--- src/rtl/l1_l2_arbiter.sv ---
// Shares one L2 port between the L1I and L1D caches; one transaction at a time.
// Optional ARB_ROUND_ROBIN_EN: ties alternate by last_served instead of favouring D.
module l1_l2_arbiter #(
   parameter int TAG_W = 20,
   parameter int IDX_W = 6
) (
   input  logic             clk,
   input  logic             nrst,
   input  logic             read_I_arb,
   input  logic             write_I_arb,
   input  logic [IDX_W-1:0] index_I_arb,
   input  logic [TAG_W-1:0] tag_I_arb,
   input  logic [TAG_W-1:0] write_tag_I_arb,
   output logic             ready_arb_I,
   input  logic             read_D_arb,
   input  logic             write_D_arb,
   input  logic [IDX_W-1:0] index_D_arb,
   input  logic [TAG_W-1:0] tag_D_arb,
   input  logic [TAG_W-1:0] write_tag_D_arb,
   output logic             ready_arb_D,
   output logic             read_arb_L2,
   output logic             write_arb_L2,
   output logic [IDX_W-1:0] index_arb_L2,
   output logic [TAG_W-1:0] tag_arb_L2,
   output logic [TAG_W-1:0] write_tag_arb_L2,
   input  logic             ready_L2_arb,
   output logic [1:0]       grant,
   output logic             busy
);

   // state     | meaning
   // S_IDLE    | sample requests, arbitrate
   // S_GRANT_I | L1I owns L2, wait for ready_L2_arb
   // S_GRANT_D | L1D owns L2, wait for ready_L2_arb
   // S_RELEASE | one-cycle ready pulse to the owner, requests ignored
   typedef enum logic [1:0] {
      S_IDLE    = 2'b00,
      S_GRANT_I = 2'b01,
      S_GRANT_D = 2'b10,
      S_RELEASE = 2'b11
   } state_t;

   state_t             r_state;
   state_t             w_state_nxt;
   logic               r_last_served;
   logic               r_rd;
   logic               r_wr;
   logic [IDX_W-1:0]   r_idx;
   logic [TAG_W-1:0]   r_tag;
   logic [TAG_W-1:0]   r_wtag;
   logic               r_ready_I;
   logic               r_ready_D;
   logic               w_req_I;
   logic               w_req_D;
   logic               w_tie_D;
   logic               w_granted;

   assign w_req_I = read_I_arb | write_I_arb;
   assign w_req_D = read_D_arb | write_D_arb;

`ifdef ARB_ROUND_ROBIN_EN
   assign w_tie_D = ~r_last_served;
`else
   assign w_tie_D = 1'b1;
`endif

   always_comb begin
      w_state_nxt = r_state;
      case (r_state)
         S_IDLE: begin
            if (w_req_I && w_req_D)
               w_state_nxt = w_tie_D ? S_GRANT_D : S_GRANT_I;
            else if (w_req_I)
               w_state_nxt = S_GRANT_I;
            else if (w_req_D)
               w_state_nxt = S_GRANT_D;
         end
         S_GRANT_I, S_GRANT_D: begin
            if (ready_L2_arb)
               w_state_nxt = S_RELEASE;
         end
         default: w_state_nxt = S_IDLE;
      endcase
   end

   always_ff @(posedge clk or negedge nrst) begin
      if (!nrst) begin
         r_state       <= S_IDLE;
         r_last_served <= 1'b0;
         r_rd          <= 1'b0;
         r_wr          <= 1'b0;
         r_idx         <= '0;
         r_tag         <= '0;
         r_wtag        <= '0;
         r_ready_I     <= 1'b0;
         r_ready_D     <= 1'b0;
      end else begin
         r_state   <= w_state_nxt;
         r_ready_I <= (r_state == S_GRANT_I) && ready_L2_arb;
         r_ready_D <= (r_state == S_GRANT_D) && ready_L2_arb;
         // A write wins over a simultaneous read from the same requester.
         if (r_state == S_IDLE && w_state_nxt == S_GRANT_I) begin
            r_last_served <= 1'b0;
            r_rd          <= read_I_arb & ~write_I_arb;
            r_wr          <= write_I_arb;
            r_idx         <= index_I_arb;
            r_tag         <= tag_I_arb;
            r_wtag        <= write_tag_I_arb;
         end else if (r_state == S_IDLE && w_state_nxt == S_GRANT_D) begin
            r_last_served <= 1'b1;
            r_rd          <= read_D_arb & ~write_D_arb;
            r_wr          <= write_D_arb;
            r_idx         <= index_D_arb;
            r_tag         <= tag_D_arb;
            r_wtag        <= write_tag_D_arb;
         end
      end
   end

   assign w_granted        = (r_state == S_GRANT_I) || (r_state == S_GRANT_D);
   assign read_arb_L2      = w_granted & r_rd;
   assign write_arb_L2     = w_granted & r_wr;
   assign index_arb_L2     = r_idx;
   assign tag_arb_L2       = r_tag;
   assign write_tag_arb_L2 = r_wtag;
   assign ready_arb_I      = r_ready_I;
   assign ready_arb_D      = r_ready_D;
   assign grant            = {r_state == S_GRANT_D, r_state == S_GRANT_I};
   assign busy             = (r_state != S_IDLE);

endmodule
--- config.mk ---
export PLATFORM = ihp-sg13g2
export DESIGN_NAME = l1_l2_arbiter
export DESIGN_NICKNAME = d
export VERILOG_FILES = /design/src/rtl/l1_l2_arbiter.sv
export SDC_FILE = /design/constraint.sdc
export NUM_CORES = 1
export LEC_CHECK = 0
export BUFFER_PORTS_ARGS = -buffer_cell sg13g2_buf_2
export CAP_MARGIN = 20
export CORE_ASPECT_RATIO = 0.75
export CORE_MARGIN = 24
export CORE_UTILIZATION = 35
export DETAILED_ROUTE_END_ITERATION = 8
export GPL_TIMING_DRIVEN = 0
export PLACE_DENSITY = 0.65
export SYNTH_ARGS = -nofsm -noshare
export SYNTH_HDL_FRONTEND = slang
export SYNTH_SLANG_ARGS = --single-unit
--- constraint.sdc ---
create_clock -name clk -period 0.8 [get_ports clk]
set_input_delay 0.16 -clock clk [delete_from_list [all_inputs] [get_ports clk]]
set_output_delay 0.16 -clock clk [all_outputs]
set_load 0.03 [all_outputs]
* Word level (Yosys, flattened, before mapping) *
Cells that the tools add are included.

cells by class
  equality and inequality tests = 4
  multiplexer cells = 15
  bitwise logic cells = 8
  reductions and logical operators = 10

operators with widths
  kind                number
  $mux 20             4
  $mux 6              2
  $mux 2              4
  $logic_and 1x1->1   5
  $and 1x1->1         4
  $eq 2x1->1 const B  2
  $eq 2x2->1 const B  2
  $mux 1              4
  $pmux 2 s2          1
  $reduce_bool 2->1   2
  $logic_not 2->1     1
  $not 1->1           2
  $or 1x1->1          2
  $reduce_or 2->1     1
  $logic_or 1x1->1    1

word-level totals
  bits in registers = 52
  input port bits = 99
  output and inout port bits = 53
  word-level logic and storage cells = 45

* Depth between registers and ports, before layout *
Gate-level depths: netlist of the first run.

  depth after elaboration = 9
  mapped depth = 7
  depth with buffers taken out = 4

* Least setup slack after synthesis of the first run *
Ideal clock, no wire load.

  kind = flip-flop to output port
  start point = register r_state[1]
  end point = output port read_arb_L2
  arrival time = 819 ps
  path slack = -179 ps
  stages on the path, launching flop included = 4
  path buffers = 0
  cells stage by stage = dfrbpq_1 -> nor2b_1 -> or2_1 -> and2_1

between the ends
  cells in the longest elaborated chain, start to end = 3
  elaborated cells on any way between the ends = 4

RTL lines
  what                      line  RTL
  start: declaration        43    state_t r_state;
  start signal: assignment  98    r_state <= w_state_nxt;
  $eq 2x2->1                n/a
  via grant[1]              27    output logic [1:0] grant,
  $logic_or 1x1->1          120   assign w_granted = (r_state == S_GRANT_I) || (r_state == S_GRANT_D);
  $and 1x1->1               121   assign read_arb_L2 = w_granted & r_rd;
  end: declaration          21    output logic read_arb_L2,

The timed path passes the listed nets, and every way through them passes these cells.

* Worst setup path in the final report of the first run *
  start point = register r_state[0]
  end point = register r_tag[17] (netlist: tag_arb_L2[17])

between the ends
  cells in the longest elaborated chain, start to end = 7
  elaborated cells on any way between the ends = 15

RTL lines
  what                                          line      RTL
  $mux 2                                        75        else if (w_req_D)
  $mux 2                                        73        else if (w_req_I)
  $mux 2                                        71        if (w_req_I && w_req_D)
  $pmux 2 s2                                    69        case (r_state)
  $eq 2x1->1 or $eq 2x2->1 (tied branches)      102, 109
  $logic_and 1x1->1, on equally long branches   102, 109
  $mux 20 or $reduce_bool 2->1 (tied branches)  n/a
  end signal: assignment                        107       r_tag <= tag_I_arb;
  end signal: assignment                        114       r_tag <= tag_D_arb;
  end: declaration                              49        logic [TAG_W-1:0] r_tag;

Several ways; a longest one is shown, not always the timed one.
A chain may end at the register's enable or synchronous reset.

==> results.yml, run 1 <==
routing:
  route.detailed.drc: 0
  vias: 3223
  wl_mm: 18.2
  drt-wirelength-per-cell_um: 34.1
  drtPass1Iterations: 4
  antenna_left: 0
  avgViaCountPerCell: 6.06
  drtIter0Drc: 289
cts:
  clk_pin_slew_ns: 0.06
  clk_latency_ns: 0.24
  root_buffer: "buf_4"
  cts-hold-fix-buffers: 0
  htreeDepth: 3
  clock_sinks: 52
  tritoncts: "built"
  cts.path.max_buffers: 2
  tritoncts.num_buffers: 9
sta:
  finalHoldViolations: 0
  finalCritPeriodShare_pct: 132
  layout_setup_ws_ns: -0.260
  drv_fanout: 0
  finalSetupViolCount: 54
  slew_viol_final: 0
  rsz0062_at_grt: "yes"
  worst_slew_pin_slew_ns: 0.247
  slew_headroom_pct: 90.2
  fin_worst_skew_ns: 0.00553
  max_freq_mhz: 944
  setup_tns_ns: -9.01
  period_needed_ns: 1.06
synthesis:
  synthMuxAreaShare_pct: 0.360
  yosysSeqAreaShare_pct: 50.6
  synth.area.top_cells: "dfrbpq_1 (51%), nand3_1 (17%), nand4_1 (9.9%), o21ai_1 (8.6%), buf_8 (3.7%)"
  ys_types: 23
  synth_top_area_cell: "dfrbpq_1"
  synth_comb_area_leader: "simple AND/OR/NAND/NOR gates"
  yosys_warnings: 1
  syn-num-nets: 400
  yosysMostFrequentCell: "nand3_1"
  syn_area_um2: 5030
  ys_ff_latch: 52
  synth_top_cells_by_count: "nand3_1 (92), dfrbpq_1 (52), o21ai_1 (48)"
  syn_inst: 301
  synth_top_flop_cell: "dfrbpq_1"
  synth_xor_area_share_pct: 0
  syn_avg_cell_area_um2: 16.7
  synth-simple-area-share_pct: 29.4
  synth_compound_area_share_pct: 9.80
  synth_top_area_share_pct: 50.6
placed_design:
  post-place-ws_ns: -0.640
  io_buffers: 151
  dp_hpwl_mm: 14.4
  place_inst: 496
  gp_congestion: 0.560
run_status:
  violations: "setup timing"
  status: "finished with violations"
cells_and_area:
  antenna_cells: 0
  layout.nets: 626
  syn_to_final_growth_pct: 62.1
  instances_no_fill: 532
  layout-drive-gt1-share_pct: 46.4
  finish.utilization_pct: 60.1
floorplanning:
  initial_utilization_pct: 37.1
  core_area_um2: 13600
  die_h_um: 152
  die-width_um: 186
  rows: 26
  tap_cells: 0
  dieArea_um2: 28300
  io_pins: 152
global_routing:
  grt_usage_pct: 8.44
  grt_pass1_vias: 3503
  grt_max_degree: 9
  grt_pass1_wl_mm: 26.6
  grt_antenna_before_repair: 0
  overflow: 0
critical_path:
  critPathKind: "reg2reg"
  cp-end-kind: "register"
  rrSetupSlack_ns: -0.26
  critPathMaxStageDelay_ns: 0.21
  cp_max_fo: 8
  worstSetupStartpointType: "register"
  cp_num_buf_inv: 6
  cp_top_family: "buffers and inverters"
  cp.arrival_ns: 1.17
  crit_slowest_cell: "dfrbpq_2"
  cpMostUsedCell: "buf_16"
  path_cells: "nor2_2 -> buf_8 -> inv_8 -> buf_16 -> buf_16 -> buf_16 -> buf_16 -> o21ai_1 -> nand3_1"
  cp.required_ns: 0.91
flow_run:
  max_cap_viol_count: 0
pwr:
  peakVddDrop_v: 0.0182
  powerDensity_nw_per_um2: 1720
  leakagePower_nw: 416
hold_path:
  hold_path.class: "in2reg"
routing by layer:
layer / up-vias / wire length (µm) / GRT usage (%)
Metal2: 1510 / 8940 / 19.1
Metal1: 1631 / - / -
Metal4: 4 / 392 / 0.231
Metal3: 78 / 8810 / 14.8
Metal5: - / 7 / 0
registers in the layout, indices dropped and copies added (netlist names):
signal,cells
tag_arb_L2,20
write_tag_arb_L2,20
index_arb_L2,6
r_state,2
r_rd,1
r_wr,1
ready_arb_D,1
ready_arb_I,1
path summary, 6_finish.rpt:
kind | startpoint | depth (start not counted) | to
max | r_state[0] | 9 | tag_arb_L2[17]
min | ready_L2_arb | 2 | ready_arb_I
max reg2reg | r_state[0] | 9 | tag_arb_L2[17]
min reg2reg | tag_arb_L2[11] | 2 | tag_arb_L2[11]
max in group asynchronous | nrst | 4 | tag_arb_L2[7]
min in group asynchronous | nrst | 3 | tag_arb_L2[8]
per-stage QoR:
stage,hold WS (ns),cell area (µm²),total power [W]
after floorplan,0.242,5050,0.00850
after global placement,0.290,6420,0.0102
after detailed placement,0.293,6740,0.0105
after CTS,0.0722,8010,0.0138
after global routing,0.0527,8160,0.0147
final,0.0860,8160,0.0141
power breakdown:
part	internal [W]	switching (W)	total (W)
clock network	0.000474	0.000649	0.00112
logic	0.00393	0.00341	0.00733
registers	0.00518	0.000421	0.00560
final cells by class:
type                            count  area [µm²]
Clock buffer                       12         152
Multi-Input combinational cell    207        2000
Inverter                            6        45.4
Timing Repair Buffer              215        2660
Sequential cell                    52        2550
Fill cell                         739        5430
Buffer                             36         722
Clock inverter                      4        21.8
logic make-up after synthesis:
kind of cell | Yosys count
compound gates | 53
buf+inv | 42
mux | 1
flops | 52
simple gates | 153
layout by cell type (no fill, tap or decap), drive strengths merged, types with 2 or more instances in the layout:
cell	n
a22oi	2
and2	3
buf	263
nor2b	2
inv	10
or2	3
o21ai	48
nand4	46
nand3	92
nor2	4
dfrbpq	52
repair_timing:
item,4_1_cts,5_1_grt
endpoints found under the setup margin,62,57
gates resized for setup,119,13
cloned,0,0
setup buffers,17,6
pin swaps,83,26
Power figures use the tool's default switching activity.
==> run 2: changes to the inputs <==
--- a/config.mk
+++ b/config.mk
@@ -7,4 +7,4 @@
 export LEC_CHECK = 0
+export ABC_CLOCK_PERIOD_IN_PS = 800
 export BUFFER_PORTS_ARGS = -buffer_cell sg13g2_buf_2
-export CAP_MARGIN = 20
 export CORE_ASPECT_RATIO = 0.75
==> constraint.sdc (replaced) <==
create_clock -name clk -period 0.8 [get_ports clk]
set_input_delay 0.08 -clock clk [delete_from_list [all_inputs] [get_ports clk]]
set_output_delay 0.08 -clock clk [all_outputs]
set_load 0.03 [all_outputs]
==> run 2 against run 1 <==
Effect of this change: the flow still finishes with violations (setup timing); worst setup slack better by 0.047 ns; design area is 3.1% lower; critical path depth stayed put; register-to-register slack better by 0.05 ns; wire length is 0.83% lower; global-route usage is 0.21 points lower; via count is 0.16% higher; first-iteration DRC count is 40% lower; clock power hardly changed; combinational power is 6.4% lower; die area stayed put; critical path type unchanged.
==> results.yml, run 2 (same netlist as run 1, synthesis figures left out) <==
floorplanning:
  tap_cells: 0
  rows: 26
  core_area_um2: 13600
  die_h_um: 152
  dieArea_um2: 28300
  initial_utilization_pct: 37.1
  io_pins: 152
  die-width_um: 186
critical_path:
  cp_max_fo: 8
  cpMostUsedCell: "buf_16"
  reg2reg_from: "r_state[1]"
  cp-startpoint: "r_state[1]"
  cp_top_family: "buffers and inverters"
  cp_num_buf_inv: 6
  cp.required_ns: 0.91
  crit_slowest_cell: "dfrbpq_2"
  critPathMaxStageDelay_ns: 0.21
  path_cells: "nor2_2 -> buf_8 -> inv_8 -> buf_1 -> buf_4 -> buf_16 -> buf_16 -> o21ai_1 -> nand3_1"
  cp-end-kind: "register"
  worstSetupStartpointType: "register"
  critPathKind: "reg2reg"
  cp.arrival_ns: 1.13
cells_and_area:
  seqCellArea_um2: 2550
  fillers: 749
  finish.utilization_pct: 58.2
  antenna_cells: 0
  final_common_cell: "buf_2"
  layout.nets: 626
  layout.cells.most_common_list: "buf_2 (165), nand3_1 (92), dfrbpq_1 (50)"
  multiInputGateArea_um2: 2000
  layout-drive-gt1-share_pct: 44.2
  syn_to_final_growth_pct: 57.0
sta:
  fin_worst_skew_ns: 0.00922
  slew_viol_final: 0
  drv_fanout: 0
  finalHoldViolations: 0
  rsz0062_at_grt: "yes"
  layout_setup_ws_ns: -0.212
  worst_slew_pin_slew_ns: 0.255
  period_needed_ns: 1.01
  fin_hold_ws_ns: 0.0186
  finalSetupViolCount: 54
  finalCritPeriodShare_pct: 127
  slew_headroom_pct: 89.8
  max_freq_mhz: 988
placed_design:
  dp_hpwl_mm: 14.5
  gp_congestion: 0.552
  io_buffers: 151
routing:
  metal2Wirelength_mm: 9.12
  vias: 3228
  avgViaCountPerCell: 6.07
  drtPass1Iterations: 4
  wl_metal4_um: 251
  drt-wirelength-per-cell_um: 33.8
  dr_wl_metal3_mm: 8.64
  antenna_left: 0
  wl_mm: 18.0
  drtIter0Drc: 174
  route.detailed.drc: 0
global_routing:
  grt_antenna_before_repair: 0
  grt_pass1_vias: 3405
  grt_max_degree: 9
  overflow: 0
  grt_pass1_wl_mm: 25.9
  grt_usage_pct: 8.23
cts:
  tritoncts.num_buffers: 9
  cts.path.max_buffers: 2
  tritoncts: "built"
  root_buffer: "buf_4"
  clk_pin_slew_ns: 0.06
  clk_latency_ns: 0.24
  htreeDepth: 3
  clock_sinks: 52
pwr:
  p_clk_share_pct: 8.1
  p_int_w: 0.00917
  peakVddDrop_v: 0.0241
  p_sw_w: 0.00437
  switching_share_pct: 32.3
  combPwrFrac_pct: 50.6
  p_seq_share_pct: 41.3
  leakagePower_nw: 426
  powerDensity_nw_per_um2: 1710
run_status:
  violations: "setup timing"
  status: "finished with violations"
hold_path:
  hold_path.class: "in2reg"
  hold_start: "write_tag_I_arb[16]"
flow_run:
  max_cap_viol_count: 0
==> run 2: cell types whose count changed in the layout (fill, tap and decap cells not counted), sizes merged <==
cell / previous run / this run
buf: 263 / 262
dlygate4sd3: 0 / 1
==> run 2: power by group through the flow <==
stage | combinational, W | clock, W | sequential, W
2_1_floorplan | 0.00192 | 0 | 0.00656
3_3_place_gp | 0.00461 | 0 | 0.00561
3_5_place_dp | 0.00484 | 0 | 0.00565
4_1_cts | 0.00674 | 0.00112 | 0.00558
5_1_grt | 0.00727 | 0.00123 | 0.00567
6_report | 0.00686 | 0.00110 | 0.00559
==> run 2: metal layers <==
layer,vias to the layer above,global-route usage [%],part of all wire [%]
Metal1,1624,-,-
Metal2,1553,19.1,51
Metal3,51,14.0,48
Metal4,0,0.231,1.4
Metal5,-,0,0
==> run 2: metrics by stage <==
| step | power [W] | instances | setup WS (ns) | cell area (µm²) | TNS, ns |
|---|---|---|---|---|---|
| floorplan | 0.00848 | 301 | -0.0174 | 5050 | -0.173 |
| global placement | 0.0102 | 452 | -0.227 | 6420 | -14.62 |
| detailed placement | 0.0105 | 496 | -0.547 | 6740 | -22.63 |
| CTS | 0.0134 | 528 | -0.200 | 7810 | -7.37 |
| global route | 0.0142 | 532 | -0.279 | 7900 | -11.57 |
| finish | 0.0135 | 532 | -0.212 | 7900 | -8.59 |
==> run 2: area by class of cell <==
type / count / share of cell area (%)
Timing Repair Buffer: 216 / 31.3
Clock inverter: 4 / 0.275
Clock buffer: 12 / 1.93
Sequential cell: 52 / 32.3
Buffer: 35 / 8.26
Inverter: 6 / 0.574
Multi-Input combinational cell: 207 / 25.4
==> run 2: worst paths after layout <==
path                       slack, ns                   end  cells past startpoint
setup / recovery               -0.21         tag_arb_L2[6]                      9
min in group asynchronous       0.23         tag_arb_L2[5]                      2
max in group asynchronous       0.24  write_tag_arb_L2[17]                      3
hold / removal                  0.02  write_tag_arb_L2[16]                      3
setup reg to reg               -0.21         tag_arb_L2[6]                      9
hold reg to reg                 0.32       index_arb_L2[0]                      2
==> run 2: what timing repair did <==
item                                    in CTS  in global routing
endpoints found under the setup margin      54                 56
resized for setup                           92                 10
setup buffers                               18                  5
pin swaps                                   63                 25
hold buffers                                 0                  1
hold endpoints to repair                     0                  2
==> run 2: worst min-delay path, cell delays in order <==
cell,delay [ns]
buf_2,0.06
nand4_1,0.03
nand3_1,0.05
==> run 3: changes to the inputs <==
- ABC_CLOCK_PERIOD_IN_PS: 800 -> unset
- CORE_ASPECT_RATIO: 0.75 -> unset
- PLACE_DENSITY: 0.65 -> unset
- clock period: 0.8 -> 1.27 ns (I/O delays scaled with it)
==> run 3 against run 2 <==
Effect of this change: the run now ends clean; count of clock-buffer cells in the layout fell by 3; power shrank 47%; non-clock buffer count is 19 lower; design area is 13% lower; wire length fell by 6.4%; via count is 5.6% lower; critical path depth unchanged; cell count down 4.1%; die area decreased by 0.42%; critical path type unchanged; critical endpoint is now tag_arb_L2[12]; largest cell class is now flip-flops and latches.
==> results.yml, run 3 (same netlist as run 1, synthesis figures left out) <==
run_status:
  status: "complete, no violations"
routing:
  dr_wl_metal3_mm: 7.71
  drtIter0Drc: 175
  antenna_left: 0
  avgViaCountPerCell: 5.98
  wl_mm: 16.8
  drtPass1Iterations: 4
  route.detailed.drc: 0
  wl_metal4_um: 233
  top_layer_used: "Metal5"
  vias: 3048
  drt-wirelength-per-cell_um: 33.0
  metal2Wirelength_mm: 8.89
cts:
  tritoncts: "built"
  root_buffer: "buf_4"
  cts.path.max_buffers: 2
  htreeDepth: 3
  clk_latency_ns: 0.24
  tritoncts.num_buffers: 9
  clock_sinks: 52
  cts_setup_buffers: 0
  clk_pin_slew_ns: 0.06
floorplanning:
  rows: 31
  tap_cells: 0
  die_h_um: 168
  core_area_um2: 14000
  io_pins: 152
  die-width_um: 168
  dieArea_um2: 28200
  initial_utilization_pct: 36.0
sta:
  fin_worst_skew_ns: 0.00898
  finalHoldViolations: 0
  period_needed_ns: 1.16
  finalSetupViolCount: 0
  slew_headroom_pct: 89.4
  slew_viol_final: 0
  setup_tns_ns: 0
  drv_fanout: 0
  rsz0062_at_grt: "no"
  max_freq_mhz: 859
  worst_slew_pin_slew_ns: 0.266
  finalCritPeriodShare_pct: 91.7
cells_and_area:
  syn_to_final_growth_pct: 37.1
  fillers: 859
  layout.cells.most_common_list: "buf_2 (172), nand3_1 (92), dfrbpq_1 (52)"
  layout-drive-gt1-share_pct: 39.0
  finish.utilization_pct: 49.3
  layout.nets: 607
  antenna_cells: 0
  seqCellArea_um2: 2550
  multiInputGateArea_um2: 1990
  final_common_cell: "buf_2"
  instances_no_fill: 510
flow_run:
  max_cap_viol_count: 0
critical_path:
  path_cells: "nor2_2 -> buf_8 -> inv_4 -> buf_8 -> buf_4 -> buf_8 -> buf_2 -> o21ai_1 -> nand3_1"
  rr_worst_depth: 9
  cp.required_ns: 1.39
  critPathMaxStageDelay_ns: 0.22
  cp_max_fo: 8
  cp-end-kind: "register"
  cpMostUsedCell: "buf_8"
  critPathKind: "reg2reg"
  reg2reg_from: "r_state[0]"
  timing.rr.end: "tag_arb_L2[12]"
  worstSetupStartpointType: "register"
  rrSetupSlack_ns: 0.11
  cp.arrival_ns: 1.28
  crit_slowest_cell: "dfrbpq_1"
hold_path:
  hold_start: "ready_L2_arb"
  whs_endpoint: "ready_arb_I"
  holdPathStages: 2
  hold_path.class: "in2reg"
pwr:
  leakagePower_nw: 481
  powerDensity_nw_per_um2: 1040
  peakVddDrop_v: 0.00963
placed_design:
  io_buffers: 151
  gp_congestion: 0.581
  place_inst: 497
  dp_hpwl_mm: 13.9
global_routing:
  grt_pass1_wl_mm: 24.6
  grt_usage_pct: 7.91
  grt_antenna_before_repair: 0
  grt_pass1_vias: 3345
  grt_max_degree: 9
  overflow: 0
[run 3: changes by cell type in the layout (fill, tap and decap cells not counted), sizes merged]
cell and delta:
dlygate4sd3 -1, buf -21
[run 3: worst max-delay path: cells and delay by family, from the launching register on]
kind | cells | cell delay [ns]
buf+inv | 6 | 0.52
flops | 1 | 0.22
simple gates | 2 | 0.19
compound gates | 1 | 0.12
[run 3: what timing repair did]
item | in CTS | in global routing
gates resized for setup | 4 | 4
hold buffers | 0 | 0
endpoints found under the setup margin | 22 | 26
gates cloned | 0 | 0
pin swaps | 0 | 0
[run 3: report_power, final]
part           switching [W]  internal (W)  total (W)
registers           0.000265       0.00326    0.00352
clock network       0.000375      0.000271   0.000647
logic                0.00185       0.00118    0.00303
[run 3: worst max path at each step]
stage                     start                   to  slack [ns]  cells past startpoint
floorplan            r_state[1]          read_arb_L2        0.32                      3
global placement           nrst       tag_arb_L2[14]        0.21                      1
detailed placement  write_D_arb  write_tag_arb_L2[9]       -0.13                      8
CTS                  r_state[0]       tag_arb_L2[12]        0.04                      9
global route         r_state[0]      index_arb_L2[2]       0.002                      9
finish               r_state[0]       tag_arb_L2[12]        0.11                      9
[run 3: metrics by stage]
stage | power [W] | setup WS, ns | hold WS [ns] | instance area, µm²
2_1_floorplan | 0.00533 | 0.324 | 0.209 | 5030
3_3_place_gp | 0.00642 | 0.206 | 0.293 | 6400
3_5_place_dp | 0.00658 | -0.132 | 0.294 | 6730
4_1_cts | 0.00725 | 0.0402 | 0.0395 | 6890
5_1_grt | 0.00758 | 0.00219 | 0.0272 | 6900
6_report | 0.00719 | 0.106 | 0.0535 | 6900
[run 3: per-layer routing]
layer,vias up,track usage [%]
Metal4,4,0
Metal2,1405,19.5
Metal1,1582,-
Metal3,57,12.9
Metal5,-,0
[run 3: final cells by class]
type	count	share of cell area, %
Timing Repair Buffer	196	24.8
Inverter	6	0.552
Multi-Input combinational cell	207	28.9
Buffer	36	6.60
Clock buffer	9	1.89
Clock inverter	4	0.315
Sequential cell	52	36.9
